File: config.mk
export PLATFORM = ihp-sg13g2
export DESIGN_NAME = cva6_hpdcache_req_arbiter_flat
export DESIGN_NICKNAME = d
export VERILOG_FILES = /design/src/rtl/cva6_hpdcache_req_arbiter_if.sv /design/src/rtl/cva6_hpdcache_req_arbiter.sv /design/src/flat_wrapper.sv
export SDC_FILE = /design/constraint.sdc
export NUM_CORES = 1
export LEC_CHECK = 0
export BUFFER_PORTS_ARGS = -buffer_cell sg13g2_buf_2
export CAP_MARGIN = 0
export CELL_PAD_IN_SITES_DETAIL_PLACEMENT = 0
export CELL_PAD_IN_SITES_GLOBAL_PLACEMENT = 1
export CORE_AREA = 22 22 224 227
export CTS_CLUSTER_DIAMETER = 50
export DETAILED_ROUTE_END_ITERATION = 16
export DIE_AREA = 0 0 246 249
export GPL_TIMING_DRIVEN = 0
export PLACE_DENSITY_LB_ADDON = 0.1
export SLEW_MARGIN = 20
export SYNTH_ARGS = -nofsm -noshare
export SYNTH_HDL_FRONTEND = slang
export SYNTH_SLANG_ARGS = --single-unit
File: constraint.sdc
create_clock -name clk_i -period 2.15 [get_ports clk_i]
set_input_delay 0.1075 -clock clk_i [delete_from_list [all_inputs] [get_ports clk_i]]
set_output_delay 0.1075 -clock clk_i [all_outputs]
set_load 0.1 [all_outputs]
File: src/rtl/cva6_hpdcache_req_arbiter_if.sv
// Bundle between the CVA6 request adapters, the arbiter and the HPDcache request port.
// Signal suffixes follow the arbiter's point of view (slave modport = arbiter side).
interface cva6_hpdcache_req_arbiter_if #(
  parameter int unsigned NREQ  = 3,
  parameter int unsigned SID_W = 3
);
  typedef struct packed {
    logic [11:0]      addr_offset;
    logic [63:0]      wdata;
    logic [4:0]       op;
    logic [7:0]       be;
    logic [2:0]       size;
    logic [SID_W-1:0] sid;
    logic [7:0]       tid;
    logic             need_rsp;
  } req_t;

  typedef logic [31:0] tag_t;

  typedef struct packed {
    logic uncacheable;
    logic io;
  } pma_t;

  typedef struct packed {
    logic [63:0]      rdata;
    logic [SID_W-1:0] sid;
    logic [7:0]       tid;
    logic             error;
  } rsp_t;

  logic [NREQ-1:0] core_req_valid_i;
  logic [NREQ-1:0] core_req_ready_o;
  req_t            core_req_i       [NREQ];
  logic [NREQ-1:0] core_req_abort_i;
  tag_t            core_req_tag_i   [NREQ];
  pma_t            core_req_pma_i   [NREQ];
  logic [NREQ-1:0] core_rsp_valid_o;
  rsp_t            core_rsp_o;

  logic            dcache_req_valid_o;
  logic            dcache_req_ready_i;
  req_t            dcache_req_o;
  logic            dcache_req_abort_o;
  tag_t            dcache_req_tag_o;
  pma_t            dcache_req_pma_o;
  logic            dcache_rsp_valid_i;
  rsp_t            dcache_rsp_i;

  modport slave (
    input  core_req_valid_i, core_req_i, core_req_abort_i, core_req_tag_i, core_req_pma_i,
    input  dcache_req_ready_i, dcache_rsp_valid_i, dcache_rsp_i,
    output core_req_ready_o, core_rsp_valid_o, core_rsp_o,
    output dcache_req_valid_o, dcache_req_o, dcache_req_abort_o, dcache_req_tag_o,
    output dcache_req_pma_o
  );

  modport master (
    output core_req_valid_i, core_req_i, core_req_abort_i, core_req_tag_i, core_req_pma_i,
    output dcache_req_ready_i, dcache_rsp_valid_i, dcache_rsp_i,
    input  core_req_ready_o, core_rsp_valid_o, core_rsp_o,
    input  dcache_req_valid_o, dcache_req_o, dcache_req_abort_o, dcache_req_tag_o,
    input  dcache_req_pma_o
  );
endinterface

File: src/rtl/cva6_hpdcache_req_arbiter.sv
// Locked round-robin arbiter of NREQ requesters onto the HPDcache request port, with
// second-phase sideband forwarding and sid-based response routing.
// Define CVA6_HPDCACHE_ARB_FIXED_PRIO_EN for fixed priority (port 0 highest).
module cva6_hpdcache_req_arbiter #(
  parameter int unsigned NREQ  = 3,
  parameter int unsigned SID_W = 3
) (
  input  logic                               clk_i,
  input  logic                               rst_ni,
  cva6_hpdcache_req_arbiter_if.slave         bus_io
);
  localparam int unsigned IdxW = (NREQ > 1) ? $clog2(NREQ) : 1;

  logic            lock_q, lock_d;
  logic [IdxW-1:0] lock_idx_q, lock_idx_d;
  logic            ph2_vld_q, ph2_vld_d;
  logic [IdxW-1:0] ph2_idx_q, ph2_idx_d;
  logic [IdxW-1:0] sel;
  logic            req_valid;
  logic            hs;
`ifndef CVA6_HPDCACHE_ARB_FIXED_PRIO_EN
  logic [IdxW-1:0] rr_q, rr_d;
`endif

  // A held lock keeps the grant even if the scan would now pick another port.
  always_comb begin
    logic [IdxW:0] cand;
    logic          found;
    sel   = lock_idx_q;
    cand  = '0;
    found = 1'b0;
    if (!lock_q) begin
      sel = '0;
      for (int unsigned i = 0; i < NREQ; i++) begin
`ifdef CVA6_HPDCACHE_ARB_FIXED_PRIO_EN
        cand = (IdxW+1)'(i);
`else
        cand = {1'b0, rr_q} + (IdxW+1)'(i);
        if (cand >= (IdxW+1)'(NREQ)) cand = cand - (IdxW+1)'(NREQ);
`endif
        if (!found && bus_io.core_req_valid_i[cand[IdxW-1:0]]) begin
          sel   = cand[IdxW-1:0];
          found = 1'b1;
        end
      end
    end
  end

  assign req_valid = (|bus_io.core_req_valid_i) | lock_q;
  assign hs        = req_valid & bus_io.dcache_req_ready_i;

  always_comb begin
    bus_io.dcache_req_valid_o    = req_valid;
    bus_io.dcache_req_o          = bus_io.core_req_i[sel];
    bus_io.core_req_ready_o      = '0;
    bus_io.core_req_ready_o[sel] = hs;
  end

  always_comb begin
    lock_d     = lock_q;
    lock_idx_d = lock_idx_q;
    ph2_vld_d  = hs;
    ph2_idx_d  = hs ? sel : ph2_idx_q;
    if (hs) begin
      lock_d = 1'b0;
    end else if (req_valid) begin
      lock_d     = 1'b1;
      lock_idx_d = sel;
    end
  end

`ifndef CVA6_HPDCACHE_ARB_FIXED_PRIO_EN
  always_comb begin
    rr_d = rr_q;
    if (hs) rr_d = (sel == IdxW'(NREQ - 1)) ? '0 : sel + IdxW'(1);
  end
`endif

  always_ff @(posedge clk_i or negedge rst_ni) begin
    if (!rst_ni) begin
      lock_q     <= 1'b0;
      lock_idx_q <= '0;
      ph2_vld_q  <= 1'b0;
      ph2_idx_q  <= '0;
`ifndef CVA6_HPDCACHE_ARB_FIXED_PRIO_EN
      rr_q       <= '0;
`endif
    end else begin
      lock_q     <= lock_d;
      lock_idx_q <= lock_idx_d;
      ph2_vld_q  <= ph2_vld_d;
      ph2_idx_q  <= ph2_idx_d;
`ifndef CVA6_HPDCACHE_ARB_FIXED_PRIO_EN
      rr_q       <= rr_d;
`endif
    end
  end

  // Sideband of a request arrives the cycle after its handshake.
  assign bus_io.dcache_req_abort_o = ph2_vld_q & bus_io.core_req_abort_i[ph2_idx_q];
  assign bus_io.dcache_req_tag_o   = ph2_vld_q ? bus_io.core_req_tag_i[ph2_idx_q] : '0;
  assign bus_io.dcache_req_pma_o   = ph2_vld_q ? bus_io.core_req_pma_i[ph2_idx_q] : '0;

  assign bus_io.core_rsp_o = bus_io.dcache_rsp_i;

  for (genvar k = 0; k < NREQ; k++) begin : g_rsp
    assign bus_io.core_rsp_valid_o[k] = bus_io.dcache_rsp_valid_i &
                                        (bus_io.dcache_rsp_i.sid == SID_W'(k));
  end

  sid_in_range_a : assert property (@(posedge clk_i) disable iff (!rst_ni)
      bus_io.dcache_rsp_valid_i |-> (32'(bus_io.dcache_rsp_i.sid) < NREQ))
    else $warning("cva6_hpdcache_req_arbiter: response sid %0d out of range, dropped",
                  bus_io.dcache_rsp_i.sid);
endmodule

File: src/flat_wrapper.sv
// flat-port wrapper written by rule: the top's interface ports become plain ports
module cva6_hpdcache_req_arbiter_flat 
#(
  parameter int unsigned NREQ  = 3,
  parameter int unsigned SID_W = 3
)
  (clk_i, rst_ni, bus_io_core_req_valid_i, bus_io_core_req_i, bus_io_core_req_abort_i, bus_io_core_req_tag_i, bus_io_core_req_pma_i, bus_io_dcache_req_ready_i, bus_io_dcache_rsp_valid_i, bus_io_dcache_rsp_i, bus_io_core_req_ready_o, bus_io_core_rsp_valid_o, bus_io_core_rsp_o, bus_io_dcache_req_valid_o, bus_io_dcache_req_o, bus_io_dcache_req_abort_o, bus_io_dcache_req_tag_o, bus_io_dcache_req_pma_o);
  cva6_hpdcache_req_arbiter_if #(.NREQ(NREQ), .SID_W(SID_W)) bus_io_i ();
  input  logic clk_i;
  input  logic rst_ni;
  input wire logic [$bits(bus_io_i.core_req_valid_i)-1:0] bus_io_core_req_valid_i;
  input wire logic [$bits(bus_io_i.core_req_i)-1:0] bus_io_core_req_i;
  input wire logic [$bits(bus_io_i.core_req_abort_i)-1:0] bus_io_core_req_abort_i;
  input wire logic [$bits(bus_io_i.core_req_tag_i)-1:0] bus_io_core_req_tag_i;
  input wire logic [$bits(bus_io_i.core_req_pma_i)-1:0] bus_io_core_req_pma_i;
  input wire logic [$bits(bus_io_i.dcache_req_ready_i)-1:0] bus_io_dcache_req_ready_i;
  input wire logic [$bits(bus_io_i.dcache_rsp_valid_i)-1:0] bus_io_dcache_rsp_valid_i;
  input wire logic [$bits(bus_io_i.dcache_rsp_i)-1:0] bus_io_dcache_rsp_i;
  output wire logic [$bits(bus_io_i.core_req_ready_o)-1:0] bus_io_core_req_ready_o;
  output wire logic [$bits(bus_io_i.core_rsp_valid_o)-1:0] bus_io_core_rsp_valid_o;
  output wire logic [$bits(bus_io_i.core_rsp_o)-1:0] bus_io_core_rsp_o;
  output wire logic [$bits(bus_io_i.dcache_req_valid_o)-1:0] bus_io_dcache_req_valid_o;
  output wire logic [$bits(bus_io_i.dcache_req_o)-1:0] bus_io_dcache_req_o;
  output wire logic [$bits(bus_io_i.dcache_req_abort_o)-1:0] bus_io_dcache_req_abort_o;
  output wire logic [$bits(bus_io_i.dcache_req_tag_o)-1:0] bus_io_dcache_req_tag_o;
  output wire logic [$bits(bus_io_i.dcache_req_pma_o)-1:0] bus_io_dcache_req_pma_o;
  assign bus_io_i.core_req_valid_i = bus_io_core_req_valid_i;
  assign bus_io_i.core_req_i = {>>{bus_io_core_req_i}};
  assign bus_io_i.core_req_abort_i = bus_io_core_req_abort_i;
  assign bus_io_i.core_req_tag_i = {>>{bus_io_core_req_tag_i}};
  assign bus_io_i.core_req_pma_i = {>>{bus_io_core_req_pma_i}};
  assign bus_io_i.dcache_req_ready_i = bus_io_dcache_req_ready_i;
  assign bus_io_i.dcache_rsp_valid_i = bus_io_dcache_rsp_valid_i;
  assign bus_io_i.dcache_rsp_i = bus_io_dcache_rsp_i;
  assign bus_io_core_req_ready_o = bus_io_i.core_req_ready_o;
  assign bus_io_core_rsp_valid_o = bus_io_i.core_rsp_valid_o;
  assign bus_io_core_rsp_o = bus_io_i.core_rsp_o;
  assign bus_io_dcache_req_valid_o = bus_io_i.dcache_req_valid_o;
  assign bus_io_dcache_req_o = bus_io_i.dcache_req_o;
  assign bus_io_dcache_req_abort_o = bus_io_i.dcache_req_abort_o;
  assign bus_io_dcache_req_tag_o = bus_io_i.dcache_req_tag_o;
  assign bus_io_dcache_req_pma_o = bus_io_i.dcache_req_pma_o;
  cva6_hpdcache_req_arbiter #(.NREQ(NREQ), .SID_W(SID_W)) u_core (.clk_i(clk_i), .rst_ni(rst_ni), .bus_io(bus_io_i));
endmodule
# After elaboration in Yosys (flattened, before gate mapping)
# Cells that the tools add are included.
# classes
bitwise_logic	10
muxes	38
n_reduce_logical	9
n_eq_ne	3
n_addsub	6
order_cmp	11
# ops
cell	count
$bmux W104 S2	1
$mux W104	2
$mux W32	3
$bmux W32 S2	1
$mux W2	14
$lt A2 B3 Y1 const B	5
$mux W1	11
$bmux W1 S2	4
$ge A3 B2 Y1 const B	2
$ge A3 B3 Y1 const B	2
$not A2 Y3	2
$sub A2 B2 Y2 const B	3
$and A1 B1 Y1	5
$bmux W2 S2	1
$add A2 B1 Y3 const B	1
$add A2 B2 Y3 const B	1
$and A3 B3 Y3	1
$eq A3 B1 Y1 const B	1
$eq A3 B2 Y1 const B	1
$logic_and A1 B1 Y1	3
$logic_not A3 Y1	1
$reduce_or A3 Y1	1
$add A2 B1 Y2 const B	1
$demux W1 S2	1
8 further kinds	9
# totals
out_inout_bits	222
wordCells	82
reg_bits	8
inputBits	500

# Logic depth before layout (Yosys ltp)
# Gate-level depths: netlist of run 1.
# logic_depth
depth_word	20
depth_mapped	9

# Worst setup path before layout of run 1
# Ideal clock, no wire load.
# synth_path
path_kind	register to output
startpoint	register u_core.lock_q
endpoint	output bus_io_core_req_ready_o[2]
path_slack_ns	0.162
required_time_ns	2.043
t_arrival_ns	1.880
path_stages_with_launch	6
path_buffers	2
cell_sequence	dfrbpq_1 > buf_4 > or3_1 > nand2_1 > buf_1 > nor3_1
# synth_between
word_cells_on_any_way	9
classes_between	2 x order compare; 3 x mux; 3 x bitwise; 1 x reduce/logical
# synth_rtl
element	line_no	text
start: declaration	cva6_hpdcache_req_arbiter.sv:14	logic lock_q, lock_d;
start signal: assignment	cva6_hpdcache_req_arbiter.sv:89	lock_q <= lock_d;
$or A1 B1 Y1	cva6_hpdcache_req_arbiter.sv:49	assign req_valid = (|bus_io.core_req_valid_i) | lock_q;
net bus_io_dcache_req_valid_o	flat_wrapper.sv:22	output wire logic [$bits(bus_io_i.dcache_req_valid_o)-1:0] bus_io_dcache_req_valid_o;
$and A1 B1 Y1	cva6_hpdcache_req_arbiter.sv:50	assign hs = req_valid & bus_io.dcache_req_ready_i;
$and A3 B3 Y3 (no line)	-	
end: declaration	flat_wrapper.sv:19	output wire logic [$bits(bus_io_i.core_req_ready_o)-1:0] bus_io_core_req_ready_o;
# The timed path passes the listed nets, and every way through them passes these cells.

# Worst setup path after layout of run 1
# layout_path
startpoint	register u_core.rr_q[0]
endpoint	output bus_io_dcache_req_o[91]
# layout_between
elab_chain_cells	19
word_cells_on_any_way	36
classes_between	5 x add/sub; 3 x order compare; 23 x mux; 1 x bitwise; 4 x reduce/logical
# layout_lines
element	line_no	text
start: declaration	cva6_hpdcache_req_arbiter.sv:22	logic [IdxW-1:0] rr_q, rr_d;
start signal: assignment	cva6_hpdcache_req_arbiter.sv:94	rr_q <= rr_d;
branches (longest 13 deep; another with $add A2 B1 Y3)	-	
$mux W2 (*)	cva6_hpdcache_req_arbiter.sv:41	if (!found && bus_io.core_req_valid_i[cand[IdxW-1:0]]) begin
$mux W2 (*)	cva6_hpdcache_req_arbiter.sv:32	if (!lock_q) begin
$not A2 Y3 (not written as such) (*)	cva6_hpdcache_req_arbiter.sv:54	bus_io.dcache_req_o = bus_io.core_req_i[sel];
$bmux W104 S2 (*)	cva6_hpdcache_req_arbiter.sv:54	
$mux W104 (not written as such) (*) (2 in a row)	cva6_hpdcache_req_arbiter.sv:54	
end: declaration	flat_wrapper.sv:23	output wire logic [$bits(bus_io_i.dcache_req_o)-1:0] bus_io_dcache_req_o;
# Every way passes the cells marked *. The select of a mux whose other input is x is not followed.

==> results of run 1 <==
==> cell type report <==
| class | instances | area (um^2) | area share |
|---|---|---|---|
| clock buffer | 3 | 70.8 | 0.00489 |
| buffer | 165 | 1910 | 0.132 |
| inverter | 5 | 29.0 | 0.00201 |
| multi-input combinational | 566 | 5550 | 0.384 |
| timing repair buffer | 729 | 6500 | 0.450 |
| sequential | 8 | 392 | 0.0271 |
==> sequential cells by signal (all words and copies together) (netlist names) <==
| register | cells |
|---|---|
| u_core.lock_q | 1 |
| u_core.rr_q | 2 |
| u_core.ph2_vld_q | 1 |
| u_core.ph2_idx_q | 2 |
| u_core.lock_idx_q | 2 |
==> synthesized netlist by cell type (all sizes together) <==
master / count / share of area
nand3: 418 / 0.48
buf: 165 / 0.24
nor2b: 37 / 0.043
a22oi: 35 / 0.048
mux2: 35 / 0.081
a21oi: 8 / 0.011
dfrbpq: 8 / 0.050
inv: 5 / 0.0037
nand2: 5 / 0.0046
nor2: 5 / 0.0046
nor3: 5 / 0.0067
nand2b: 4 / 0.0046
o21ai: 4 / 0.0046
a21o: 3 / 0.0051
and3: 2 / 0.0032
a221oi: 1 / 0.0018
and2: 1 / 0.0012
nand3b: 1 / 0.0016
or2: 1 / 0.0012
or3: 1 / 0.0016
==> worst min path at each step <==
stage                                       to  cells after the start  slack, ns
after detailed placement         u_core.lock_q                      2       0.29
after floorplan           u_core.lock_idx_q[0]                      0       0.20
after CTS                        u_core.lock_q                      2       0.16
final                            u_core.lock_q                      2       0.16
after global placement           u_core.lock_q                      2       0.29
after global routing             u_core.lock_q                      2       0.18
==> cell families (layout without fill, tap and decap cells) <==
family	Yosys count	in the layout	share of synthesized area
compound gates	51	51	0.0703
buf+inv	170	902	0.246
simple gates	480	480	0.553
flops	8	8	0.0497
mux	35	35	0.0805
==> layer usage <==
metal   vias up  track usage  wire length, um
Metal1     4102            -                -
Metal2     3855        0.256            27200
Metal3      145        0.206            28400
Metal4        0     0.000645             1070
Metal5        -            0                0
==> power by group through the flow <==
| stage | clock network [W] | registers [W] | logic (W) |
|---|---|---|---|
| detailed placement | 0 | 0.000240 | 0.00458 |
| floorplan | 0 | 0.000236 | 0.00335 |
| global route | 0.000147 | 0.000241 | 0.00479 |
| CTS | 0.000142 | 0.000239 | 0.00458 |
| finish | 0.000142 | 0.000239 | 0.00459 |
| global placement | 0 | 0.000240 | 0.00447 |
==> repair_timing <==
item | 4_1_cts | 5_1_grt
resized for setup | 1 | 8
endpoints found under the setup margin | 32 | 39
hold buffers | 0 | 0
setup buffers | 0 | 0
==> stage by stage <==
step                area, um^2   util
floorplan                 7890      -
global placement         13800  0.334
detailed placement       14400  0.349
CTS                      14400  0.351
global route             14500  0.351
finish                   14500  0.351
==> key figures, run 1 <==
Route
  – Routed WL: 56.6 mm
  – Routed vias/inst: 5.49
  – Via count: 8102
  – Initial drt markers: 413
  – Pre-antenna DRT Iters: 4
  – Post-route ant nets: 0
  – Drt wl/cell: approximately 38 um
  – Number of remaining DRC errors: 0

Placement
  – Dpl cells: 1473
  – HPWL after DPL: 51.3 mm
  – Worst slack, placed: 0.0311 ns
  – RePlAce Congestion: 0.710
  – Port Buf Inserts: 648

Clocking
  – Clock transition at path regs: 0.02 ns
  – Htree depth: 1
  – CTS Buffer Depth: 2
  – Worst-Skew Late Latency: 0.12 ns
  – CTS sink count: 8
  – TritonCTS buffer count: 3
  – Root Driver: buf_8
  – CTS tree: built

Final layout
  – Commonest non-fill, non-tap cell in the layout: buf_2
  – Commonest cells after routing, fill and taps aside: buf_2 (672), nand3_1 (418), buf_1 (177)
  – Post-layout nets: 1978
  – Synth-to-Final Area Change: 83.3%
  – Fill cell count: 2980
  – Ant diodes: 0
  – Finished Layout Cells: 1476
  – Share of cells above drive strength 1: 0.492

Die
  – # rows: 54
  – Die area: just over 60000 um^2
  – Die height: 249 um
  – I/O pin count: ~720
  – DIE WIDTH: roughly 250 um
  – Core area: 41200 um^2
  – N_taps: 0
  – Initial Util: 0.192

Yosys
  – Distinct cells, synth: 29
  – Post-Syn Instances: ~740
  – Syn Area/Cell: 10.6 um^2
  – Post-synthesis register bit count: 8
  – Syn Nets: 1244
  – Ys Warns: 1
  – Seq/Total Area, Yosys: 0.0497
  – Synth Cell Area: 7890 um^2

Timing
  – Final Hold Viols: 0
  – Fin crit share: 0.925
  – Fmax: 503 MHz
  – Final min period: 1.99 ns
  – Fin Clk Skew: 0.00148 ns
  – Fin worst setup slack: between 0.15 and 0.2 ns
  – Setup TNS: 0 ns
  – Final Max Tran Viols: 0
  – Hold Slack: 0.164 ns
  – RSZ-0062 raised after global routing: false
  – Slew @ Worst Pin: 0.249 ns
  – Final setup vio count: 0
  – Slew HR: 0.901
  – Max-fanout violation count: 0

Status
  – Outcome: finished clean

Power
  – Sw Share: 0.678
  – Seq pwr share: 0.048
  – Power share of the clock group: 0.029
  – Gate power share: 0.923
  – P_sw: 0.00337 W
  – Leakage Power: 1740 nW
  – Internal power: 0.00160 W
  – VDD IR-drop max: 0.00625 V
  – Power Total: 0.00497 W
  – PwrDens: 344 nW/um^2

GRT
  – Initial antenna violation count: 0
  – GRT Overall Usage: 0.114
  – Pin count of the biggest net entering global routing: 9
  – First-pass GRT wire length: 76.0 mm
  – Vias in the first global route: 8534
  – Gr ovfl total: 0

Setup path
  – CP Cell Sequence: nor2b_2 -> o21ai_1 -> a21o_1 -> buf_4 -> buf_8 -> buf_2 -> buf_8 -> buf_1 -> nand3_1 -> nand3_1 -> buf_2
  – Startpoint type of the worst setup path: register
  – Worst Path Arrival: 1.88 ns
  – Levels on crit path: 11
  – Slowest-stage cell, CP: dfrbpq_1
  – Setup crit end: bus_io_dcache_req_o[91]
  – Crit-path max FO: 8
  – Delay-heaviest family, CP: buffers and inverters
  – Worst EP required: between 2 and 2.5 ns
  – Crit path buf inv count: 6
  – Crit-path max cell delay: 0.23 ns
  – Crit path launch: u_core.rr_q[0]
  – Register-to-register setup slack: 0.84 ns
  – R2R Path Start: u_core.rr_q[0]
  – Crit path kind: register to primary output
  – R2r worst-path depth: 8
  – Crit Reg-Reg Endpoint: u_core.ph2_idx_q[1]
  – Setup crit end kind: primary output

Flow run
  – # Max-Cap Violations: 0

Min path
  – Worst hold start: bus_io_dcache_req_ready_i
  – Hold Crit Class: input port to register
No activity file was read; power rests on OpenSTA's default activity.
==> run 2, diff against run 1 <==
Settings changed: SETUP_SLACK_MARGIN set to 0.5, SKIP_LAST_GASP set to 1.
==> run 2 against run 1 <==
  * Sequential cell count is the same
  * Routed wire length grew 1.3%
  * Non-clock buffer count grew 13
  * Sequential power is essentially flat
  * Sequential share of layout area shrank 0.34 points
  * Final cell count grew 0.88%
  * Critical path type unchanged
  * Largest cell class unchanged
  * Highest routed layer is now Metal5
==> key figures, run 2 (synthesis results as in run 1) <==
Status
  – Outcome: finished clean (unchanged)

Die
  – DIE WIDTH: 246 um (unchanged)
  – Core area: 41200 um^2 (unchanged)
  – I/O pin count: 722 (unchanged)
  – Die height: 249 um (unchanged)
  – Initial Util: 0.192 (unchanged)
  – Die area: 61300 um^2 (unchanged)
  – N_taps: 0 (unchanged)
  – # rows: 54 (unchanged)

Clocking
  – Htree depth: 1 (unchanged)
  – Clock transition at path regs: 0.02 ns (about the same)
  – TritonCTS buffer count: 3 (unchanged)
  – Worst-Skew Late Latency: 0.12 ns (about the same)
  – Root Driver: buf_8 (unchanged)
  – CTS tree: built (unchanged)
  – Hold Buf Count CTS: 0 (unchanged)
  – CTS Buffer Depth: 2 (unchanged)
  – CTS sink count: 8 (unchanged)

Placement
  – RePlAce Congestion: 0.693 (was 0.710)
  – Port Buf Inserts: 648 (unchanged)
  – HPWL after DPL: 50.8 mm (was 51.3 mm)

Final layout
  – Synth-to-Final Area Change: 112% (was 83.3%)
  – Post-layout nets: 1991 (was 1978)
  – Commonest non-fill, non-tap cell in the layout: buf_2 (unchanged)
  – Ant diodes: 0 (unchanged)
  – Commonest cells after routing, fill and taps aside: buf_2 (591), nand3_1 (418), buf_1 (134) (was buf_2 (672), nand3_1 (418), buf_1 (177))
  – Share of cells above drive strength 1: 0.529 (was 0.492)
  – Final core occ: 0.405 (was 0.351)
  – Largest registers: u_core.lock_idx_q: 2 flops, u_core.ph2_idx_q: 2 flops, u_core.rr_q: 2 flops (unchanged)

GRT
  – Vias in the first global route: 8753 (was 8534)
  – Pin count of the biggest net entering global routing: 9 (unchanged)
  – Gr ovfl total: 0 (unchanged)
  – First-pass GRT wire length: 77.0 mm (was 76.0 mm)
  – Initial antenna violation count: 0 (unchanged)
  – GRT Overall Usage: 0.115 (was 0.114)

Setup path
  – R2R Path Start: u_core.rr_q[0] (unchanged)
  – Worst EP required: 2.04 ns (about the same)
  – Crit path kind: register to primary output (unchanged)
  – Crit-path max FO: 7 (was 8)
  – R2r worst-path depth: 8 (unchanged)
  – Worst Path Arrival: 1.53 ns (was 1.88 ns)
  – Register-to-register setup slack: 0.94 ns (was 0.84 ns)
  – Startpoint type of the worst setup path: register (unchanged)
  – Setup crit end kind: primary output (unchanged)
  – Crit Reg-Reg Endpoint: u_core.rr_q[1] (was u_core.ph2_idx_q[1])

Flow run
  – # Max-Cap Violations: 0 (unchanged)

Timing
  – Slew HR: 0.904 (was 0.901)
  – Final setup vio count: 0 (unchanged)
  – Final min period: 1.64 ns (was 1.99 ns)
  – Setup TNS: 0 ns (unchanged)
  – Slew @ Worst Pin: 0.241 ns (was 0.249 ns)
  – Fin crit share: 0.764 (was 0.925)
  – RSZ-0062 raised after global routing: true (was false)
  – Final Hold Viols: 0 (unchanged)
  – Final Max Tran Viols: 0 (unchanged)
  – Hold Slack: 0.163 ns (was 0.164 ns)
  – Fmax: 609 MHz (was 503 MHz)
  – Max-fanout violation count: 0 (unchanged)
  – Fin Clk Skew: 0.000269 ns (was 0.00148 ns)

Route
  – Post-route ant nets: 0 (unchanged)
  – Pre-antenna DRT Iters: 4 (unchanged)
  – Number of remaining DRC errors: 0 (unchanged)
  – Initial drt markers: 424 (was 413)
  – Via count: 8205 (was 8102)
  – Routed WL: 57.3 mm (was 56.6 mm)
  – Routed vias/inst: 5.51 (was 5.49)
  – Drt wl/cell: 38.5 um (was 38.3 um)

Min path
  – Hold Crit Class: input port to register (unchanged)
  – Worst hold endpoint: u_core.lock_q (unchanged)
  – Worst hold start: bus_io_dcache_req_ready_i (unchanged)
  – Hold Path Depth: 2 (unchanged)

Power
  – Power Total: 0.00586 W (was 0.00497 W)
  – PwrDens: 351 nW/um^2 (was 344 nW/um^2)
  – VDD IR-drop max: 0.00477 V (was 0.00625 V)
  – Leakage Power: 1670 nW (was 1740 nW)
run 2: how the worst max path moves through the flow:
stage              startpoint                       to
2_1_floorplan   u_core.lock_q           u_core.rr_q[1]
3_3_place_gp   u_core.rr_q[0]  bus_io_dcache_req_o[32]
3_5_place_dp   u_core.rr_q[1]  bus_io_dcache_req_o[37]
4_1_cts        u_core.rr_q[0]  bus_io_dcache_req_o[17]
5_1_grt        u_core.rr_q[0]  bus_io_dcache_req_o[46]
6_report       u_core.rr_q[0]  bus_io_dcache_req_o[46]
run 2: what timing repair did:
action                                  in CTS  in global routing
setup buffers                                3                 10
endpoints found under the setup margin     103                125
gates resized for setup                    192                122
pin swaps                                   14                 30
run 2: metrics by stage:
| stage | setup WS, ns | cell area [um^2] | std cells |
|---|---|---|---|
| 2_1_floorplan | 0.546 | 7900 | 744 |
| 3_3_place_gp | 0.659 | 13800 | 1392 |
| 3_5_place_dp | 0.0946 | 14400 | 1473 |
| 4_1_cts | 0.482 | 15600 | 1479 |
| 5_1_grt | 0.412 | 16700 | 1489 |
| 6_report | 0.508 | 16700 | 1489 |
run 2: worst max-delay path, cell delays in order, from the launching register on:
cell and delay [ns]:
dfrbpq_2 0.20, nand3b_1 0.17, o21ai_1 0.21, a21oi_2 0.07, buf_8 0.11, buf_16 0.08, buf_16 0.08, buf_1 0.07
buf_1 0.08, nand3_1 0.05, nand3_1 0.09, buf_2 0.21
run 2: final cells by class:
cell class	count	area, um^2
inverters	5	32.7
clock buffers	3	70.8
plain buffers	165	2140
multi-input cells	566	5570
repair buffers	742	8470
flip-flops and latches	8	396
fillers	2826	24500
run 2: per-layer routing:
layer | up-vias | GRT usage | routed length (um)
Metal1 | 4128 | - | -
Metal2 | 3935 | 0.257 | 27500
Metal3 | 140 | 0.207 | 28700
Metal4 | 2 | 0.00201 | 1020
Metal5 | - | 0 | 8
run 2: report_power, final:
group          total [W]  switching, W  internal (W)
clock network   0.000142     0.0000379      0.000102
registers       0.000240     0.0000108      0.000229
logic            0.00547       0.00344       0.00203
total            0.00586       0.00349       0.00236
==> run 3, diff against run 2 <==
Settings changed: ABC_AREA set to 1, CORE_AREA 22 22 224 227 to not set, CORE_MARGIN set to 22, CORE_UTILIZATION set to 19, DIE_AREA 0 0 246 249 to not set.
Clock period 2.15 ns to 1.5 ns, I/O delays scaled along.
==> run 3 against run 2 <==
  * The flow now finishes with violations (setup timing)
  * Routed wire length increased by 12%
  * Via count up 6.8%
  * Global-route usage rose by 0.73 points
  * Final cell count increased by 11%
  * Largest cell class unchanged
  * Highest routed layer unchanged
==> key figures, run 3 <==
Clocking
  – Hold Buf Count CTS: 0 (unchanged)
  – TritonCTS buffer count: 3 (unchanged)
  – Root Driver: buf_8 (unchanged)
  – Worst-Skew Late Latency: 0.12 ns (about the same)
  – CTS sink count: 8 (unchanged)
  – CTS tree: built (unchanged)
  – Htree depth: 1 (unchanged)
  – CTS Buffer Depth: 2 (unchanged)
  – Clock transition at path regs: 0.02 ns (about the same)

Yosys
  – Area leader, netlist: nand3_1 (unchanged)
  – Simple-gate share of the synthesized area: 0.658 (was 0.553)
  – Largest family of logic cells by synthesized area: simple AND/OR/NAND/NOR gates (unchanged)
  – Syn Area/Cell: 10.0 um^2 (was 10.6 um^2)
  – Post-Syn Instances: 842 (was 744)
  – Yosys top cell area share: 0.438 (was 0.481)
  – Distinct cells, synth: 23 (was 29)
  – Primary FF master, synth: dfrbpq_1 (unchanged)
  – Syn Nets: 1342 (was 1244)
  – Post-synthesis register bit count: 8 (unchanged)
  – Synth Cell Area: 8420 um^2 (was 7890 um^2)
  – Seq/Total Area, Yosys: 0.0465 (was 0.0497)
  – Post-synth top cells: nand3_1 (407), buf_1 (95), nand2b_1 (70), nand2_2 (58), nand2_1 (46) (was nand3_1 (418), buf_1 (100), nor2b_1 (36), a22oi_1 (35), mux2_1 (35))
  – Top cells by area in the synthesized netlist: nand3_1 (44%), buf_1 (8.2%), nand2b_1 (7.5%), nand2_2 (7.5%), buf_8 (6.7%) (was nand3_1 (48%), buf_1 (9.2%), mux2_1 (8.1%), buf_8 (5.4%), dfrbpq_1 (5.0%))
  – Most instantiated library cell after synthesis: nand3_1 (unchanged)
  – Complex-gate fraction of the synthesized area: 0.0498 (was 0.0703)
  – Post-synthesis xor/xnor area fraction: 0.00345 (was 0)
  – Ys Warns: 1 (unchanged)
  – Mux cell area share after synthesis: 0 (was 0.0805)

Power
  – P_sw: 0.0147 W (was 0.00349 W)
  – Internal power: 0.0130 W (was 0.00236 W)
  – PwrDens: 1260 nW/um^2 (was 351 nW/um^2)
  – Gate power share: 0.978 (was 0.935)
  – VDD IR-drop max: 0.0204 V (was 0.00477 V)
  – Seq pwr share: 0.015 (was 0.041)
  – Leakage Power: 1660 nW (was 1670 nW)
  – Power share of the clock group: 0.007 (was 0.024)
  – Power Total: 0.0277 W (was 0.00586 W)
  – Sw Share: 0.530 (was 0.596)

Final layout
  – Commonest cells after routing, fill and taps aside: buf_2 (538), nand3_1 (407), buf_8 (191) (was buf_2 (591), nand3_1 (418), buf_1 (134))
  – Commonest non-fill, non-tap cell in the layout: buf_2 (unchanged)
  – Ant diodes: 0 (unchanged)
  – Share of cells above drive strength 1: 0.605 (was 0.529)
  – Post-layout nets: 2154 (was 1991)
  – Synth-to-Final Area Change: 160% (was 112%)
  – Largest registers: u_core.lock_idx_q: 2 flops, u_core.ph2_idx_q: 2 flops, u_core.rr_q: 2 flops (unchanged)
  – Final core occ: 0.501 (was 0.405)

Timing
  – Slew HR: 0.871 (was 0.904)
  – Fmax: approximately 540 MHz
  – Final Max Tran Viols: 0 (unchanged)
  – Fin worst setup slack: -0.368 ns (was 0.508 ns)
  – RSZ-0062 raised after global routing: true (unchanged)
  – Max-fanout violation count: 0 (unchanged)
  – Final Hold Viols: 0 (unchanged)
  – Fin Clk Skew: 0.000549 ns (was 0.000269 ns)
  – Final min period: 1.87 ns
  – Slew @ Worst Pin: 0.323 ns (was 0.241 ns)
  – Fin crit share: 1.25
  – Final setup vio count: 110 (was 0)

Route
  – Via count: 8760 (was 8205)
  – Pre-antenna DRT Iters: 4 (unchanged)
  – Routed vias/inst: 5.30 (was 5.51)
  – Initial drt markers: 427 (was 424)
  – Post-route ant nets: 0 (unchanged)
  – Drt wl/cell: 39.0 um (was 38.5 um)
  – Number of remaining DRC errors: 0 (unchanged)
  – Routed WL: 64.4 mm (was 57.3 mm)

Setup path
  – Setup crit end kind: primary output (unchanged)
  – R2r worst-path depth: 16 (was 8)
  – Crit path kind: register to primary output (unchanged)
  – Crit-path max FO: 8 (was 7)
  – Top cell by count, worst path: nand2_2
  – Startpoint type of the worst setup path: register (unchanged)
  – Slowest-stage cell, CP: dfrbpq_1 (was o21ai_1)
  – CP Cell Sequence: buf_8 -> xnor2_1 -> nand2_2 -> nand2_2 -> nand2_2 -> nor2b_2 -> nor2b_2 -> nand2_2 -> nand2_2 -> buf_8 -> buf_16 -> buf_16 -> buf_4 -> buf_16 -> buf_16 -> nand3_1 -> nand3_1 -> buf_8 (was nand3b_1 -> o21ai_1 -> a21oi_2 -> buf_8 -> buf_16 -> buf_16 -> buf_1 -> buf_1 -> nand3_1 -> nand3_1 -> buf_2)
  – Crit-path max cell delay: 0.18 ns (was 0.21 ns)
  – Worst Path Arrival: 1.79 ns (was 1.53 ns)
  – Worst EP required: 1.42 ns (was 2.04 ns)

Placement
  – HPWL after DPL: 56.2 mm (was 50.8 mm)
  – RePlAce Congestion: 0.684 (was 0.693)
  – Port Buf Inserts: 648 (unchanged)

Die
  – I/O pin count: 722 (unchanged)
  – Die area: 64800 um^2 (was 61300 um^2)
  – # rows: 55 (was 54)
  – N_taps: 0 (unchanged)
  – Die height: 255 um (was 249 um)
  – Core area: 43700 um^2 (was 41200 um^2)
  – DIE WIDTH: 255 um (was 246 um)
  – Initial Util: 0.193 (was 0.192)

Min path
  – Hold Crit Class: input port to register (unchanged)
  – Hold Path Depth: 2 (unchanged)

Status
  – Outcome: complete, but fails checks (was finished clean)
  – Failing checks: setup timing

GRT
  – Vias in the first global route: 9138 (was 8753)
  – GRT Overall Usage: 0.123 (was 0.115)
  – Gr ovfl total: 0 (unchanged)
  – Initial antenna violation count: 0 (unchanged)
  – First-pass GRT wire length: 84.8 mm (was 77.0 mm)
  – Pin count of the biggest net entering global routing: 9 (unchanged)

Flow run
  – # Max-Cap Violations: 0 (unchanged)
## run 3: power by group through the flow
| stage | logic, W | clock network (W) | registers [W] |
|---|---|---|---|
| 2_1_floorplan | 0.0133 | 0 | 0.000408 |
| 3_3_place_gp | 0.0174 | 0 | 0.000411 |
| 3_5_place_dp | 0.0180 | 0 | 0.000412 |
| 4_1_cts | 0.0246 | 0.000202 | 0.000410 |
| 5_1_grt | 0.0280 | 0.000211 | 0.000417 |
| 6_report | 0.0271 | 0.000202 | 0.000412 |
## run 3: final timing paths
kind | startpoint | to | slack [ns]
min | bus_io_dcache_req_ready_i | u_core.lock_q | 0.16
max in group asynchronous | rst_ni | u_core.rr_q[0] | 1.27
min reg2reg | u_core.lock_idx_q[1] | u_core.lock_idx_q[1] | 0.32
max | u_core.rr_q[0] | bus_io_dcache_req_o[60] | -0.37
max reg2reg | u_core.rr_q[0] | u_core.ph2_idx_q[1] | -0.08
min in group asynchronous | rst_ni | u_core.rr_q[1] | 0.21
## run 3: critical path, delay by kind of cell, from the launching register on
family                    cells  cell delay (ns)
xor gates and xnor gates      1             0.18
buffers and inverters         8             0.72
DFF                           1             0.18
and+or+nand+nor               9             0.58
## run 3: final cells by class
cell class | instances | area, um^2
Buffer | 161 | 3060
Clock buffer | 3 | 70.8
Fill cell | 2647 | 21800
Inverter | 17 | 114
Multi-Input combinational cell | 656 | 6340
Sequential cell | 8 | 394
Timing Repair Buffer | 807 | 11900
## run 3: metal layers
| layer | vias to the layer above | GRT usage | routed length, um | share of wire |
|---|---|---|---|---|
| Metal1 | 4465 | - | - | - |
| Metal2 | 4130 | 0.284 | 33100 | 0.51 |
| Metal5 | - | 0 | 44 | 0.00068 |
| Metal3 | 161 | 0.211 | 30100 | 0.47 |
| Metal4 | 4 | 0.00296 | 1110 | 0.017 |
## run 3: what timing repair did
action	in CTS	in global routing
setup buffers	47	32
pin swaps	105	114
gates resized for setup	514	167
setup endpoints to repair	148	149
## run 3: kinds of logic after synthesis
logic type | Yosys count
AO/OA/AOI/OAI | 45
XOR/XNOR | 2
AND/OR/NAND/NOR | 609
flip-flops | 8
buffers and inverters | 178
## run 3: metrics by stage
step / worst slack [ns] / setup TNS [ns] / hold WS, ns / cell area, um^2 / cells
floorplan: -0.299 / -30.71 / 0.172 / 9010 / 842
global route: -0.471 / -42.82 / 0.181 / 21900 / 1652
global placement: -0.338 / -16.99 / 0.279 / 14900 / 1490
detailed placement: -0.900 / -74.15 / 0.287 / 15500 / 1570
CTS: -0.367 / -31.73 / 0.166 / 19900 / 1620
finish: -0.368 / -31.24 / 0.159 / 21900 / 1652
